[config.mk]
export PLATFORM = ihp-sg13g2
export DESIGN_NAME = usart_tx
export DESIGN_NICKNAME = d
export VERILOG_FILES = /design/src/rtl/usart_tx.sv
export SDC_FILE = /design/constraint.sdc
export NUM_CORES = 1
export LEC_CHECK = 0
export BUFFER_PORTS_ARGS = -buffer_cell sg13g2_buf_2
export CELL_PAD_IN_SITES_DETAIL_PLACEMENT = 0
export CELL_PAD_IN_SITES_GLOBAL_PLACEMENT = 2
export CORE_MARGIN = 20
export CORE_UTILIZATION = 40
export DETAILED_ROUTE_END_ITERATION = 7
export PLACE_DENSITY = 0.8
export SYNTH_ARGS = -nofsm -noshare
export SYNTH_HDL_FRONTEND = slang
export SYNTH_SLANG_ARGS = --single-unit
[constraint.sdc]
create_clock -name clk -period 2.8 [get_ports clk]
set_input_delay 0.84 -clock clk [delete_from_list [all_inputs] [get_ports clk]]
set_output_delay 0.84 -clock clk [all_outputs]
set_load 0.02 [all_outputs]
[src/rtl/usart_tx.sv]
// usart_fifo: circular-buffer word queue with registered occupancy count.
// Latency: a written word is visible at rd_dat one cycle after the accepting edge.
// Backpressure: wr_rdy is low while full; a same-cycle read does not free the slot early.
module usart_fifo #(
    parameter int WIDTH = 8,
    parameter int DEPTH = 4
) (
    input  logic                     clk,
    input  logic                     reset,
    input  logic [WIDTH-1:0]         wr_dat,
    input  logic                     wr_vld,
    output logic                     wr_rdy,
    input  logic                     rd_en,
    output logic [WIDTH-1:0]         rd_dat,
    output logic [$clog2(DEPTH):0]   count
);
    localparam int PW = $clog2(DEPTH);
    localparam logic [PW:0] FULL = (PW+1)'(DEPTH);

    logic [WIDTH-1:0] mem [DEPTH];
    logic [PW-1:0]    wr_ptr;
    logic [PW-1:0]    rd_ptr;
    logic             push;
    logic             pop;

    assign wr_rdy = (count != FULL);
    assign push   = wr_vld && wr_rdy;
    assign pop    = rd_en && (count != '0);
    assign rd_dat = mem[rd_ptr];

    always_ff @(posedge clk) begin
        if (reset) begin
            wr_ptr <= '0;
            rd_ptr <= '0;
            count  <= '0;
        end else begin
            if (push) begin
                mem[wr_ptr] <= wr_dat;
                wr_ptr      <= wr_ptr + 1'b1;
            end
            if (pop) begin
                rd_ptr <= rd_ptr + 1'b1;
            end
            count <= count + {{PW{1'b0}}, push} - {{PW{1'b0}}, pop};
        end
    end
endmodule

// usart_tx: queues parallel words and serialises them as start/data(LSB first)/stop frames.
// Latency: tx falls one cycle after a word is accepted into an idle, empty transmitter.
// Backpressure: ready drops while the queue is full; words offered then are dropped.
module usart_tx #(
    parameter int CLK_FREQ   = 100000000,
    parameter int BAUD_RATE  = 115200,
    parameter int DATA_BITS  = 8,
    parameter int STOP_BITS  = 1,
    parameter int FIFO_DEPTH = 4
) (
    input  logic                          clk,
    input  logic                          reset,
    input  logic [DATA_BITS-1:0]          data,
    input  logic                          valid,
    output logic                          ready,
    output logic                          tx,
    output logic                          busy,
    output logic                          done,
    output logic [$clog2(FIFO_DEPTH):0]   fifo_count
);
    localparam int BIT_CLKS = CLK_FREQ / BAUD_RATE;
    localparam int CW       = (BIT_CLKS > 1) ? $clog2(BIT_CLKS) : 1;
    localparam logic [CW-1:0] CLK_LAST  = CW'(BIT_CLKS - 1);
    localparam logic [3:0]    DATA_LAST = 4'(DATA_BITS - 1);
    localparam logic [3:0]    STOP_LAST = 4'(STOP_BITS - 1);

    typedef enum logic [1:0] {IDLE, START, DATA, STOP} state_t;

    state_t                 state, state_nxt;
    logic [CW-1:0]          clk_cnt, clk_cnt_nxt;
    logic [3:0]             bit_cnt, bit_cnt_nxt;
    logic [DATA_BITS-1:0]   shift, shift_nxt;
    logic [DATA_BITS-1:0]   head;
    logic                   tx_nxt;
    logic                   done_nxt;
    logic                   pop;
    logic                   bit_end;
    logic                   queued;

    usart_fifo #(
        .WIDTH (DATA_BITS),
        .DEPTH (FIFO_DEPTH)
    ) u_fifo (
        .clk    (clk),
        .reset  (reset),
        .wr_dat (data),
        .wr_vld (valid),
        .wr_rdy (ready),
        .rd_en  (pop),
        .rd_dat (head),
        .count  (fifo_count)
    );

    assign queued  = (fifo_count != '0);
    assign bit_end = (clk_cnt == CLK_LAST);
    assign busy    = (state != IDLE) || queued;

    always_ff @(posedge clk) begin
        if (reset) begin
            state   <= IDLE;
            clk_cnt <= '0;
            bit_cnt <= '0;
            shift   <= '0;
            tx      <= 1'b1;
            done    <= 1'b0;
        end else begin
            state   <= state_nxt;
            clk_cnt <= clk_cnt_nxt;
            bit_cnt <= bit_cnt_nxt;
            shift   <= shift_nxt;
            tx      <= tx_nxt;
            done    <= done_nxt;
        end
    end

    // tx is registered, so it is driven from the state being entered, not the current one.
    always_comb begin
        state_nxt   = state;
        clk_cnt_nxt = clk_cnt;
        bit_cnt_nxt = bit_cnt;
        shift_nxt   = shift;
        tx_nxt      = tx;
        done_nxt    = 1'b0;
        pop         = 1'b0;

        if (state != IDLE) begin
            clk_cnt_nxt = bit_end ? '0 : clk_cnt + 1'b1;
        end

        case (state)
            IDLE: begin
                tx_nxt = 1'b1;
                if (queued) begin
                    pop         = 1'b1;
                    shift_nxt   = head;
                    clk_cnt_nxt = '0;
                    bit_cnt_nxt = '0;
                    state_nxt   = START;
                    tx_nxt      = 1'b0;
                end
            end
            START: begin
                if (bit_end) begin
                    state_nxt = DATA;
                    tx_nxt    = shift[0];
                end
            end
            DATA: begin
                if (bit_end) begin
                    shift_nxt = shift >> 1;
                    if (bit_cnt == DATA_LAST) begin
                        bit_cnt_nxt = '0;
                        state_nxt   = STOP;
                        tx_nxt      = 1'b1;
                    end else begin
                        bit_cnt_nxt = bit_cnt + 1'b1;
                        tx_nxt      = shift_nxt[0];
                    end
                end
            end
            STOP: begin
                if (bit_end) begin
                    if (bit_cnt == STOP_LAST) begin
                        done_nxt    = 1'b1;
                        bit_cnt_nxt = '0;
                        // A queued word chains straight into its start bit.
                        if (queued) begin
                            pop       = 1'b1;
                            shift_nxt = head;
                            state_nxt = START;
                            tx_nxt    = 1'b0;
                        end else begin
                            state_nxt = IDLE;
                            tx_nxt    = 1'b1;
                        end
                    end else begin
                        bit_cnt_nxt = bit_cnt + 1'b1;
                    end
                end
            end
            default: begin
                state_nxt = IDLE;
                tx_nxt    = 1'b1;
            end
        endcase
    end
endmodule

# == Yosys cells after proc, flatten, opt, wreduce, memory -nomap -nowiden ==
# Memory sizes are Yosys's and may differ from the RTL's. A register that Yosys moved wholly into a read port is not among the register bits.
# Index checks and enable logic that the tools add are counted.
# W data, S select, Z words.
# totals
word_cells,83
register_bits,33
ramBits,32
inputBits,11
mem_count,1
out_inout_bits,7
# op_classes
n_eq_ne,12
n_mux,40
n_reduce_logical,13
n_bitwise,2
addsub,6
# memory_table
name,depth,width,rd,rd_ports_with_merged_regs,write_ports,line_no,source
u_fifo.mem,4,8,1,1,1,20,logic [WIDTH-1:0] mem [DEPTH];
# ops
op,count
$mux W10,4
$mux W8,4
$pmux W8 S3,1
$mux W4,5
$mux W2,8
$mux W1,14
$ne A2 B2 Y1 const B,6
$pmux W4 S3,1
$reduce_and A4 Y1,3
$add A10 B1 Y10 const B,1
$eq A10 B10 Y1 const B,1
$pmux W2 S4,1
$reduce_and A6 Y1,1
$reduce_bool A3 Y1,2
$add A2 B1 Y2 const B,2
$add A4 B1 Y4 const B,1
$eq A2 B2 Y1 const B,2
$eq A4 B3 Y1 const B,1
$logic_not A4 Y1,1
$pmux W1 S4,1
$add A3 B1 Y3,1
$ne A3 B3 Y1 const B,1
$reduce_or A3 Y1,1
$sub A3 B1 Y3,1
7 further kinds,9

# == Depth between registers and ports, before layout ==
# Gate-level depths: netlist of the first run.
# logic_depth
depth_word,8
ltp_mapped,8
mapped_depth_nobuf,7

# == Cells and area by module ==
# A second synthesis of the first run with hierarchy kept.
# hier_totals
cells_unflattened,331
hier_area_um2,6392.1
# modules_own_cells
module,seq_area_each_um2,cells_per_inst,area_each_um2,instances
usart_fifo,2008.5,136,3472.8,1
usart_tx,1273.7,195,2919.4,1

# == Worst setup path after synthesis of the first run ==
# OpenSTA, ideal clock, no wires.
# synth_timing
kind,input -> register
start,input valid
end,memory u_fifo.mem[1][0]
setup_slack_ps,1082
cell_stages,5
t_arrival_ps,1596
path_buffers,1
cell_sequence,inv_1 a21o_1 buf_4 nor4_2 mux2_1
# synth_via
elab_chain_cells,4
# synth_lines
element,line_no,source
"start, declared",62,"input logic valid,"
$logic_and A1 B1 Y1,27,assign push = wr_vld && wr_rdy;
$mux W1,37,if (push) begin
$mux W1,32,if (reset) begin
$mux W1 (implied by the code),38,mem[wr_ptr] <= wr_dat;
"end, declared",20,
# Every way passes these cells.

# == Worst setup path after layout of the first run ==
# layout_timing
start,register u_fifo.count[1]
end,output busy
# layout_via
elab_chain_cells,2
# layout_lines
element,line_no,source
"start, declared",15,output logic [$clog2(DEPTH):0] count
"start signal, assigned",44,"count <= count + {{PW{1'b0}}, push} - {{PW{1'b0}}, pop};"
$reduce_bool A3 Y1,102,assign queued = (fifo_count != '0);
$logic_or A1 B1 Y1,104,assign busy = (state != IDLE) || queued;
"end, declared",65,"output logic busy,"
# Every way passes these cells.

==> reports/results.ini, run 1 <==
[sta]
slew_headroom_pct = 77.94
worst_pin_slew_ns = 0.5531
skew_ns = 0.008169
period_share_pct = 77.59
setup_viol = 0
fin_setup_tns_ns = 0
fmax_mhz = 460.3
hold_violations = 0
rsz0062_at_grt = no
drv_fanout = 1
slew_viol_final = 0
finalCriticalPeriod_ns = 2.172

[logic_synthesis]
synth.distinct_cells = 33
ys_ff_latch = 67
synth_xor_area_share_pct = 0.4551
synth_comb_area_leader = simple AND/OR/NAND/NOR gates
yosys_warnings = 1
syn-instance-count = 333
yosys.area_share.simple_pct = 18.06
synth-compound-area-share_pct = 9.527
ys_seq_area_share_pct = 51.45
synth_mux_area_share_pct = 16.44
synth_area_mm2 = 0.006379
syn_avg_cell_area_um2 = 19.16

[clocking]
htree_levels = 4
path_clk_slew_ns = 0.03
cts_tree = done
cts-resized-gates = 0
clk_root_buffer_cell = buf_4
post_cts.repair.setup_buffers = 0
clk_latency_ns = 0.33
cts_made_buffers = 17
cts_sinks = 67
clockBufferDepth = 2
cts_hold_buf = 0

[worst_setup_path]
arrival_ns = 1.33
crit_end = busy
r2r_start = clk_cnt[2]
r2r-end = shift[1]
required_ns = 1.96
ff2ff_setup_slack_ns = 1.14
cp.depth = 5
reg2reg_depth = 5
cp-start-kind = flop
critical_path.cell_chain = nor2_2, nand2b_1, nor2_2, inv_1, buf_2
cp_max_fo = 8
path_buf_inv = 2
endpoint_kind = primary output
critPathLaunch = u_fifo.count[1]
slowest_stage = dfrbpq_1
critical_path.top_delay_family = simple AND/OR/NAND/NOR gates
max_stage_delay_ns = 0.25
path_class = reg2out
path_common_cell = nor2_2

[pwr]
clkPwrFrac_pct = 26.7
intPower_w = 0.002185
switching_share_pct = 19.74
ir_drop_mv = 3.376
p_per_area_mw_per_mm2 = 366.9
switchingPower_w = 0.0005375
seqPwrFrac_pct = 59.1
leakage_nw = 512.8
combPwrFrac_pct = 14.2

[floorplan]
die_y_um = 166.3
io_pins = 18
die-area_mm2 = 0.02765
coreArea_mm2 = 0.01521
die_w_um = 166.3
rows = 32
start_util_pct = 41.94
taps = 0

[finish]
nNetsFinal = 444
area_growth_pct = 16.35
layout-drive-gt1-share_pct = 9.009
fill_cells = 918
mostFrequentLayoutCells = 67 x dfrbpq_1, 67 x tiehi, 41 x mux2_1
antenna_cells = 0
final_cell_area_mm2 = 0.007423

[routing]
antenna_left = 0
routed_wl_um = 10500
vias = 2612
drt-pass1-iter-count = 4
drc = 0
drtIter0Drc = 69
viasPerCell = 5.883
wl_per_cell_um = 23.65

[grt]
grt_pass1_wl_um = 17520
grt_util_all_layers_pct = 5.504
grt_max_degree = 17
grt_pass1_vias = 2825
overflow = 0
antenna_found_initial = 0

[min_path]
hold-path-cell-count = 2
min_path_type = reg2reg

[placement]
dpl-instance-area_mm2 = 0.006960
io_buffer_count = 17
routabilityCongestion = 0.4731
dpl.hpwl_um = 7717

[flow_run]
maxCapViolCount = 0

[outcome]
violations = fanout limit
status = complete, but fails checks

-- worst register-to-register path, stage by stage (launching register included) --
cell and delay, ns:
dfrbpq_1 0.22, or2_1 0.14, nor3_1 0.37, nand4_1 0.56, nand3_1 0.14, a21oi_1 0.09
-- worst min-delay path by stage --
stage | slack, ns | from | to
finish | 0.30 | shift[0] | shift[0]
global route | 0.31 | shift[0] | shift[0]
CTS | 0.30 | shift[0] | shift[0]
detailed placement | 0.29 | shift[0] | shift[0]
global placement | 0.29 | shift[0] | shift[0]
floorplan | 0.27 | clk_cnt[9] | clk_cnt[9]
-- kinds of logic after synthesis --
| family | after synthesis |
|---|---|
| simple gates | 117 |
| flops | 67 |
| compound gates | 64 |
| mux | 49 |
| buf+inv | 33 |
| xor+xnor | 2 |
| other cells | 1 |
-- layer usage --
metal / track usage, % / part of all wire [%] / wire length [µm] / vias to the layer above
Metal1: - / - / - / 1421
Metal2: 13.54 / 55 / 5745 / 1163
Metal3: 8.986 / 44 / 4663 / 28
Metal4: 0 / 0.86 / 90 / 0
Metal5: 0 / 0 / 0 / -
-- power groups by stage --
stage / clock (W) / combinational [W] / sequential (W)
final: 0.000726 / 0.000387 / 0.00161
after global routing: 0.000783 / 0.000432 / 0.00163
after CTS: 0.000746 / 0.000392 / 0.00161
after detailed placement: 0 / 0.000391 / 0.00163
after global placement: 0 / 0.000387 / 0.00162
after floorplan: 0 / 0.000322 / 0.00159
-- Yosys cell counts --
cell	instances	area share, %
buf_4	2	0.46
nor2_1	15	1.7
dfrbpq_1	67	51
mux2_1	41	12
nand3_1	19	2.7
and3_1	5	1.0
a21oi_1	34	4.8
o21ai_1	23	3.3
inv_1	14	1.2
a22oi_1	2	0.34
buf_2	4	0.57
or3_1	3	0.60
buf_1	12	1.4
nand2b_1	5	0.71
nor4_1	3	0.51
nor3_1	13	1.8
nor4_2	3	1.0
or2_1	3	0.43
and4_1	2	0.46
tiehi	1	0.11
buf_8	1	0.37
and2_1	9	1.3
nand2_1	13	1.5
a21o_1	2	0.40
nor2_2	2	0.34
nor2b_1	3	0.43
nand3b_1	4	0.80
nand4_1	12	2.0
a221oi_1	3	0.68
nor3_2	1	0.26
or4_1	2	0.46
mux4_1	8	4.8
xnor2_1	2	0.46
-- stage by stage --
stage          std cells  setup WS (ns)  power [W]  util (%)  hold WS [ns]
2_1_floorplan        399          1.082   0.001914         -        0.2746
3_3_place_gp         414         0.7831   0.002011     45.75        0.2854
3_5_place_dp         414         0.7523   0.002018     45.75        0.2897
4_1_cts              444         0.5825   0.002751     48.80        0.2980
5_1_grt              444         0.4512   0.002842     48.80        0.3130
6_report             444         0.6276   0.002723     48.80        0.2979
-- sequential cells by signal, summed over array words and instances (netlist names), named ones only --
signal	count
u_fifo.wr_ptr	2
tx	1
shift	8
u_fifo.mem	32
u_fifo.rd_ptr	2
bit_cnt	4
state	2
clk_cnt	10
done	1
u_fifo.count	3
-- cell type report --
cell class / count / area [µm²] / share of cell area [%]
sequential: 67 / 3282 / 44.22
multi-input combinational: 232 / 2838 / 38.23
tie: 67 / 486.3 / 6.551
clock buffer: 17 / 391.9 / 5.280
timing repair buffer: 34 / 277.6 / 3.740
inverter: 14 / 76.20 / 1.027
clock inverter: 13 / 70.76 / 0.9533
No activity file was read; power rests on OpenSTA's default activity.
==> inputs of run 2 (changes only) <==
Settings changed: ABC_AREA set to 1, CORE_UTILIZATION 40 to 36, PLACE_DENSITY 0.8 to 0.81.
Clock period 2.8 ns to 1.9 ns, I/O delays scaled along.
==> reports/results.ini, run 2 <==
[grt]
grt_pass1_vias = 2826  ; +0.035%
overflow = 0  ; unchanged
antenna_found_initial = 0  ; unchanged
grt_max_degree = 17  ; unchanged
grt_util_all_layers_pct = 5.051  ; -0.45 points
grt_pass1_wl_um = 16500  ; -5.9%

[finish]
fin_util_pct = 44.87  ; -3.9 points
fill_cells = 1015  ; +11%
nNetsFinal = 524  ; +18%
layout-drive-gt1-share_pct = 13.55  ; +4.5 points
largest_reg_flops = 32  ; unchanged
largestRegisters = u_fifo.mem x32, clk_cnt x10, shift x8
antenna_cells = 0  ; unchanged
mostFrequentLayoutCells = 67 x o21ai_1, 67 x dfrbpq_1, 67 x tiehi
area_growth_pct = 18.81
largest_register = u_fifo.mem

[placement]
io_buffer_count = 17  ; unchanged
dpl.hpwl_um = 7645  ; -0.94%
routabilityCongestion = 0.4733  ; about the same

[floorplan]
die-area_mm2 = 0.02898  ; +4.8%
die_y_um = 170.2  ; +2.4%
io_pins = 18  ; unchanged
die_w_um = 170.2  ; +2.4%
start_util_pct = 37.77  ; -4.2 points
taps = 0  ; unchanged
rows = 33  ; +3.1%
coreArea_mm2 = 0.01617  ; +6.3%

[worst_setup_path]
cp-start-kind = flop
critical_path.cell_chain = nor2_2, inv_1, nor2_1, inv_1, buf_2
path_common_cell = inv_1
endpoint_kind = primary output
cp_max_fo = 6  ; -2
max_stage_delay_ns = 0.24  ; about the same
slowest_stage = dfrbpq_1
path_buf_inv = 3  ; +1
r2r_start = state[1]
critical_path.top_delay_family = buffers and inverters
required_ns = 1.33  ; -0.63 ns
path_class = reg2out
arrival_ns = 1.13  ; -0.20 ns
critPathLaunch = state[1]

[pwr]
combPwrFrac_pct = 26.2  ; +12 points
switchingPower_w = 0.001514  ; +180%
switching_share_pct = 28.62  ; +8.9 points
p_per_area_mw_per_mm2 = 729.3  ; +99%
leakage_nw = 581.9  ; +13%
seqPwrFrac_pct = 53.3  ; -5.8 points
ir_drop_mv = 4.219  ; +25%
intPower_w = 0.003776  ; +73%
clkPwrFrac_pct = 20.4  ; -6.3 points

[sta]
fmax_mhz = 588.2
worst_hold_slack_ns = 0.2904  ; -0.007444 ns
slew_headroom_pct = 86.92  ; +9.0 points
hold_violations = 0  ; unchanged
worst_pin_slew_ns = 0.3280  ; -0.2251 ns
slew_viol_final = 0  ; unchanged
finalCriticalPeriod_ns = 1.700
drv_fanout = 1  ; unchanged
skew_ns = 0.004416  ; -0.003753 ns
setup_viol = 0  ; unchanged
period_share_pct = 89.47
fin_setup_tns_ns = 0  ; unchanged
rsz0062_at_grt = no

[logic_synthesis]
syn-instance-count = 401  ; +20%
synth-compound-area-share_pct = 17.95  ; +8.4 points
netlist_top_cells_area = dfrbpq_1 54%, o21ai_1 10%, nand2_1 7.5%
ys_ff_latch = 67  ; unchanged
synth.distinct_cells = 29  ; -12%
synth_xor_area_share_pct = 0.4755  ; +0.020 points
netlist.area_leader.share_pct = 53.76  ; +2.3 points
yosys_warnings = 1  ; unchanged
ys_top_cells_by_count = 67 x dfrbpq_1, 67 x o21ai_1, 63 x nand2_1
synth_comb_area_leader = simple AND/OR/NAND/NOR gates
synth_area_mm2 = 0.006105  ; -4.3%
ys_seq_area_share_pct = 53.76  ; +2.3 points
yosys.area_share.simple_pct = 21.10  ; +3.0 points
syn_avg_cell_area_um2 = 15.23  ; -21%
synth_area_leader_cell = dfrbpq_1
synth_mux_area_share_pct = 0  ; -16 points
synth_ff_type = dfrbpq_1

[clocking]
clk_latency_ns = 0.34  ; about the same
htree_levels = 4  ; unchanged
clockBufferDepth = 2  ; unchanged
path_clk_slew_ns = 0.03  ; about the same
cts_tree = done
clk_root_buffer_cell = buf_4
cts-resized-gates = 0  ; unchanged
cts_hold_buf = 0  ; unchanged
cts_made_buffers = 17  ; unchanged
cts_sinks = 67  ; unchanged
post_cts.repair.setup_buffers = 0  ; unchanged

[routing]
antenna_left = 0  ; unchanged
viasPerCell = 5.174  ; -12%
dr_wl_metal4_um = 63  ; -30%
drc = 0  ; unchanged
metal3_length_um = 4551  ; -2.4%
drtIter0Drc = 106  ; +54%
routed_wl_um = 9962  ; -5.1%
drt-pass1-iter-count = 4  ; unchanged
vias = 2711  ; +3.8%
wl_metal2_um = 5347  ; -6.9%
wl_per_cell_um = 19.01  ; -20%

[min_path]
hold_path_startpoint = u_fifo.mem[2][2]
min_path_type = reg2reg

[outcome]
violations = fanout limit
status = complete, but fails checks

[flow_run]
maxCapViolCount = 0  ; unchanged

## run 2: changes by cell type after synthesis, sizes merged, moves of 4 or more
| cell | previous run | this run |
|---|---|---|
| nand4 | 12 | 3 |
| nor3 | 14 | 10 |
| inv | 14 | 49 |
| nor2 | 17 | 36 |
| nand2 | 13 | 80 |
| mux4 | 8 | 0 |
| nand3 | 19 | 6 |
| mux2 | 41 | 0 |
| buf | 19 | 14 |
| a21oi | 34 | 44 |
| o21ai | 23 | 67 |
| and2 | 9 | 0 |
## run 2: stage by stage
stage	worst slack [ns]	cells	instance area, µm²	total power (W)
6_report	0.2000	524	7254	0.005290
5_1_grt	0.08578	524	7254	0.005635
4_1_cts	0.1552	524	7254	0.005349
3_5_place_dp	0.3610	494	6791	0.004250
3_3_place_gp	0.3928	494	6791	0.004245
2_1_floorplan	0.5704	467	6584	0.003869
## run 2: tightest hold or removal path, delay by kind of cell, from the launching register on
kind,cells,cell delay [ns]
AOI/OAI and AO/OA,1,0.04
DFF,1,0.18
and+or+nand+nor,1,0.04
## run 2: power groups by stage
stage,clock [W],combinational [W],sequential [W]
global placement,0,0.00140,0.00285
finish,0.00108,0.00139,0.00282
global route,0.00117,0.00160,0.00287
floorplan,0,0.00107,0.00280
detailed placement,0,0.00140,0.00285
CTS,0.00111,0.00141,0.00283
## run 2: routing by layer
metal   GRT usage, %  share of wire (%)  vias up
Metal2         12.34                 54     1153
Metal4             0               0.63        0
Metal1             -                  -     1542
Metal3         8.326                 46       16
Metal5             0                  0        -
## run 2: logic make-up (layout without fill, tap and decap cells)
kind of cell / after synthesis / after routing
AO/OA/AOI/OAI: 117 / 117
other: 1 / 67
AND/OR/NAND/NOR: 151 / 151
flip-flops: 67 / 67
XOR/XNOR: 2 / 2
buffers and inverters: 63 / 120
## run 2: area by class of cell
type	instances	area, µm²	area share (%)
clock inverter	13	70.76	0.9755
clock buffer	17	391.9	5.403
multi-input combinational	270	2413	33.27
inverter	49	281.2	3.877
timing repair buffer	41	328.4	4.527
tie	67	486.3	6.703
sequential	67	3282	45.25
## run 2: worst paths after layout
kind | endpoint | slack (ns) | cells after the start
setup reg to reg | shift[5] | 0.54 | 10
hold reg to reg | u_fifo.mem[2][2] | 0.29 | 2
setup / recovery | busy | 0.20 | 5
hold / removal | u_fifo.mem[2][2] | 0.29 | 2
==> inputs of run 3 (changes only) <==
Settings changed: ABC_AREA 1 to 0, CORE_UTILIZATION 36 to 39, PLACE_DENSITY 0.81 to 0.82.
==> reports/results.ini, run 3 (synthesis gave the netlist of run 1 again) <==
[outcome]
status = complete, but fails checks
violations = fanout limit

[clocking]
clk_root_buffer_cell = buf_4
path_clk_slew_ns = 0.03  ; about the same
cts_hold_buf = 0  ; unchanged
cts_sinks = 67  ; unchanged
cts_made_buffers = 17  ; unchanged
clk_latency_ns = 0.33  ; about the same
clockBufferDepth = 2  ; unchanged
cts-resized-gates = 0  ; unchanged
htree_levels = 4  ; unchanged
cts_tree = done
post_cts.repair.setup_buffers = 0  ; unchanged

[placement]
dpl-instance-area_mm2 = 0.007000  ; +3.1%
routabilityCongestion = 0.4747  ; +0.30%
io_buffer_count = 17  ; unchanged
dpl.hpwl_um = 7740  ; +1.3%
dpl.cell_count = 419  ; -15%
dpl_worst_slack_ns = 0.2648  ; -0.09620 ns

[pwr]
ir_drop_mv = 5.278  ; +25%
leakage_nw = 562.1  ; -3.4%
p_per_area_mw_per_mm2 = 538.6  ; -26%

[worst_setup_path]
r2r_start = bit_cnt[0]
required_ns = 1.33  ; about the same
cp_max_fo = 8  ; +2
ff2ff_setup_slack_ns = 0.39  ; -0.15 ns
reg2reg_depth = 6  ; -4
path_class = reg2out
arrival_ns = 1.19  ; +0.06 ns
cp-start-kind = flop
endpoint_kind = primary output

[sta]
finalCriticalPeriod_ns = 1.758  ; +0.05784 ns
worst_pin_slew_ns = 0.4148  ; +0.08673 ns
fmax_mhz = 568.9  ; -3.3%
skew_ns = 0.004999  ; +0.0005834 ns
hold_violations = 0  ; unchanged
setup_viol = 0  ; unchanged
drv_fanout = 1  ; unchanged
period_share_pct = 92.52  ; +3.0 points
rsz0062_at_grt = no
fin_setup_tns_ns = 0  ; unchanged
slew_viol_final = 0  ; unchanged
slew_headroom_pct = 83.46  ; -3.5 points
setup_ws_ns = 0.1422  ; -0.05784 ns

[finish]
largest_register = u_fifo.mem
final_cell_area_mm2 = 0.007463  ; +2.9%
antenna_cells = 0  ; unchanged
fin_util_pct = 46.86  ; +2.0 points
nNetsFinal = 449  ; -14%
area_growth_pct = 16.98
fin_cells = 449  ; -14%
mostFrequentLayoutCells = 67 x dfrbpq_1, 67 x tiehi, 41 x mux2_1
largest_reg_flops = 32  ; unchanged
largestRegisters = u_fifo.mem x32, clk_cnt x10, shift x8
layout-drive-gt1-share_pct = 9.354  ; -4.2 points

[min_path]
min_path_type = reg2reg
worstHoldEndpoint = shift[0]
hold-path-cell-count = 2  ; unchanged
hold_path_startpoint = shift[0]

[routing]
drc = 0  ; unchanged
vias = 2655  ; -2.1%
dr_wl_metal4_um = 273  ; +330%
antenna_left = 0  ; unchanged
routed_wl_um = 10610  ; +6.5%
metal3_length_um = 4615  ; +1.4%
drt-pass1-iter-count = 4  ; unchanged
wl_metal2_um = 5726  ; +7.1%
wl_per_cell_um = 23.64  ; +24%
viasPerCell = 5.913  ; +14%
drtIter0Drc = 115  ; +8.5%

[grt]
grt_pass1_vias = 2803  ; -0.81%
grt_max_degree = 17  ; unchanged
antenna_found_initial = 0  ; unchanged
grt_util_all_layers_pct = 5.408  ; +0.36 points
overflow = 0  ; unchanged
grt_pass1_wl_um = 17650  ; +7.0%

[flow_run]
maxCapViolCount = 0  ; unchanged

[floorplan]
io_pins = 18  ; unchanged
die_y_um = 167.9  ; -1.4%
die_w_um = 167.9  ; -1.4%
coreArea_mm2 = 0.01593  ; -1.5%
die-area_mm2 = 0.02819  ; -2.7%
rows = 33  ; unchanged
start_util_pct = 40.05  ; +2.3 points
taps = 0  ; unchanged

-- run 3: cell count changes in the layout (fill, tap and decap cells not counted), moves of 4 or more --
cell	previous run	this run
nor2_1	29	15
nand4_1	3	12
mux2_1	0	41
nand2_2	17	0
a21oi_1	41	34
inv_1	56	27
nor2_2	7	2
o21ai_1	67	23
buf_1	24	20
nand3_1	6	19
mux4_1	0	8
inv_2	5	0
nand2_1	63	13
and2_1	0	9
-- run 3: layout make-up --
| cell class | instances | area [µm²] |
|---|---|---|
| Timing Repair Buffer | 39 | 317.5 |
| Clock buffer | 17 | 391.9 |
| Inverter | 14 | 76.20 |
| Sequential cell | 67 | 3282 |
| Clock inverter | 13 | 70.76 |
| Fill cell | 941 | 8464 |
| Multi-Input combinational cell | 232 | 2838 |
| Tie cell | 67 | 486.3 |
-- run 3: routing by layer --
layer | GRT usage [%] | part of all wire [%]
Metal2 | 14.06 | 54
Metal4 | 0 | 2.6
Metal5 | 0 | 0
Metal3 | 8.265 | 43
-- run 3: how the worst max path moves through the flow --
stage                    start                to  slack [ns]  cells after the start
5_1_grt        u_fifo.count[1]              busy        0.04                      5
6_report       u_fifo.count[1]              busy        0.14                      5
4_1_cts        u_fifo.count[1]              busy        0.14                      5
3_5_place_dp             valid  u_fifo.mem[0][2]        0.26                      6
2_1_floorplan            valid  u_fifo.mem[1][0]        0.45                      5
3_3_place_gp             valid  u_fifo.mem[0][2]        0.30                      6
-- run 3: through the flow --
step | hold WS [ns] | power (W)
global placement | 0.2861 | 0.002964
CTS | 0.2998 | 0.004055
global route | 0.3206 | 0.004184
detailed placement | 0.2904 | 0.002977
finish | 0.2974 | 0.004019
floorplan | 0.2746 | 0.002820
-- run 3: report_power, final --
part           internal (W)  switching (W)
logic              0.000312       0.000267
clock network      0.000654       0.000413
registers           0.00226       0.000115
-- run 3: critical path, stage by stage (launching register included) --
cell	delay, ns
dfrbpq_1	0.25
nor2_2	0.11
nand2b_1	0.19
nor2_2	0.09
inv_1	0.10
buf_2	0.12
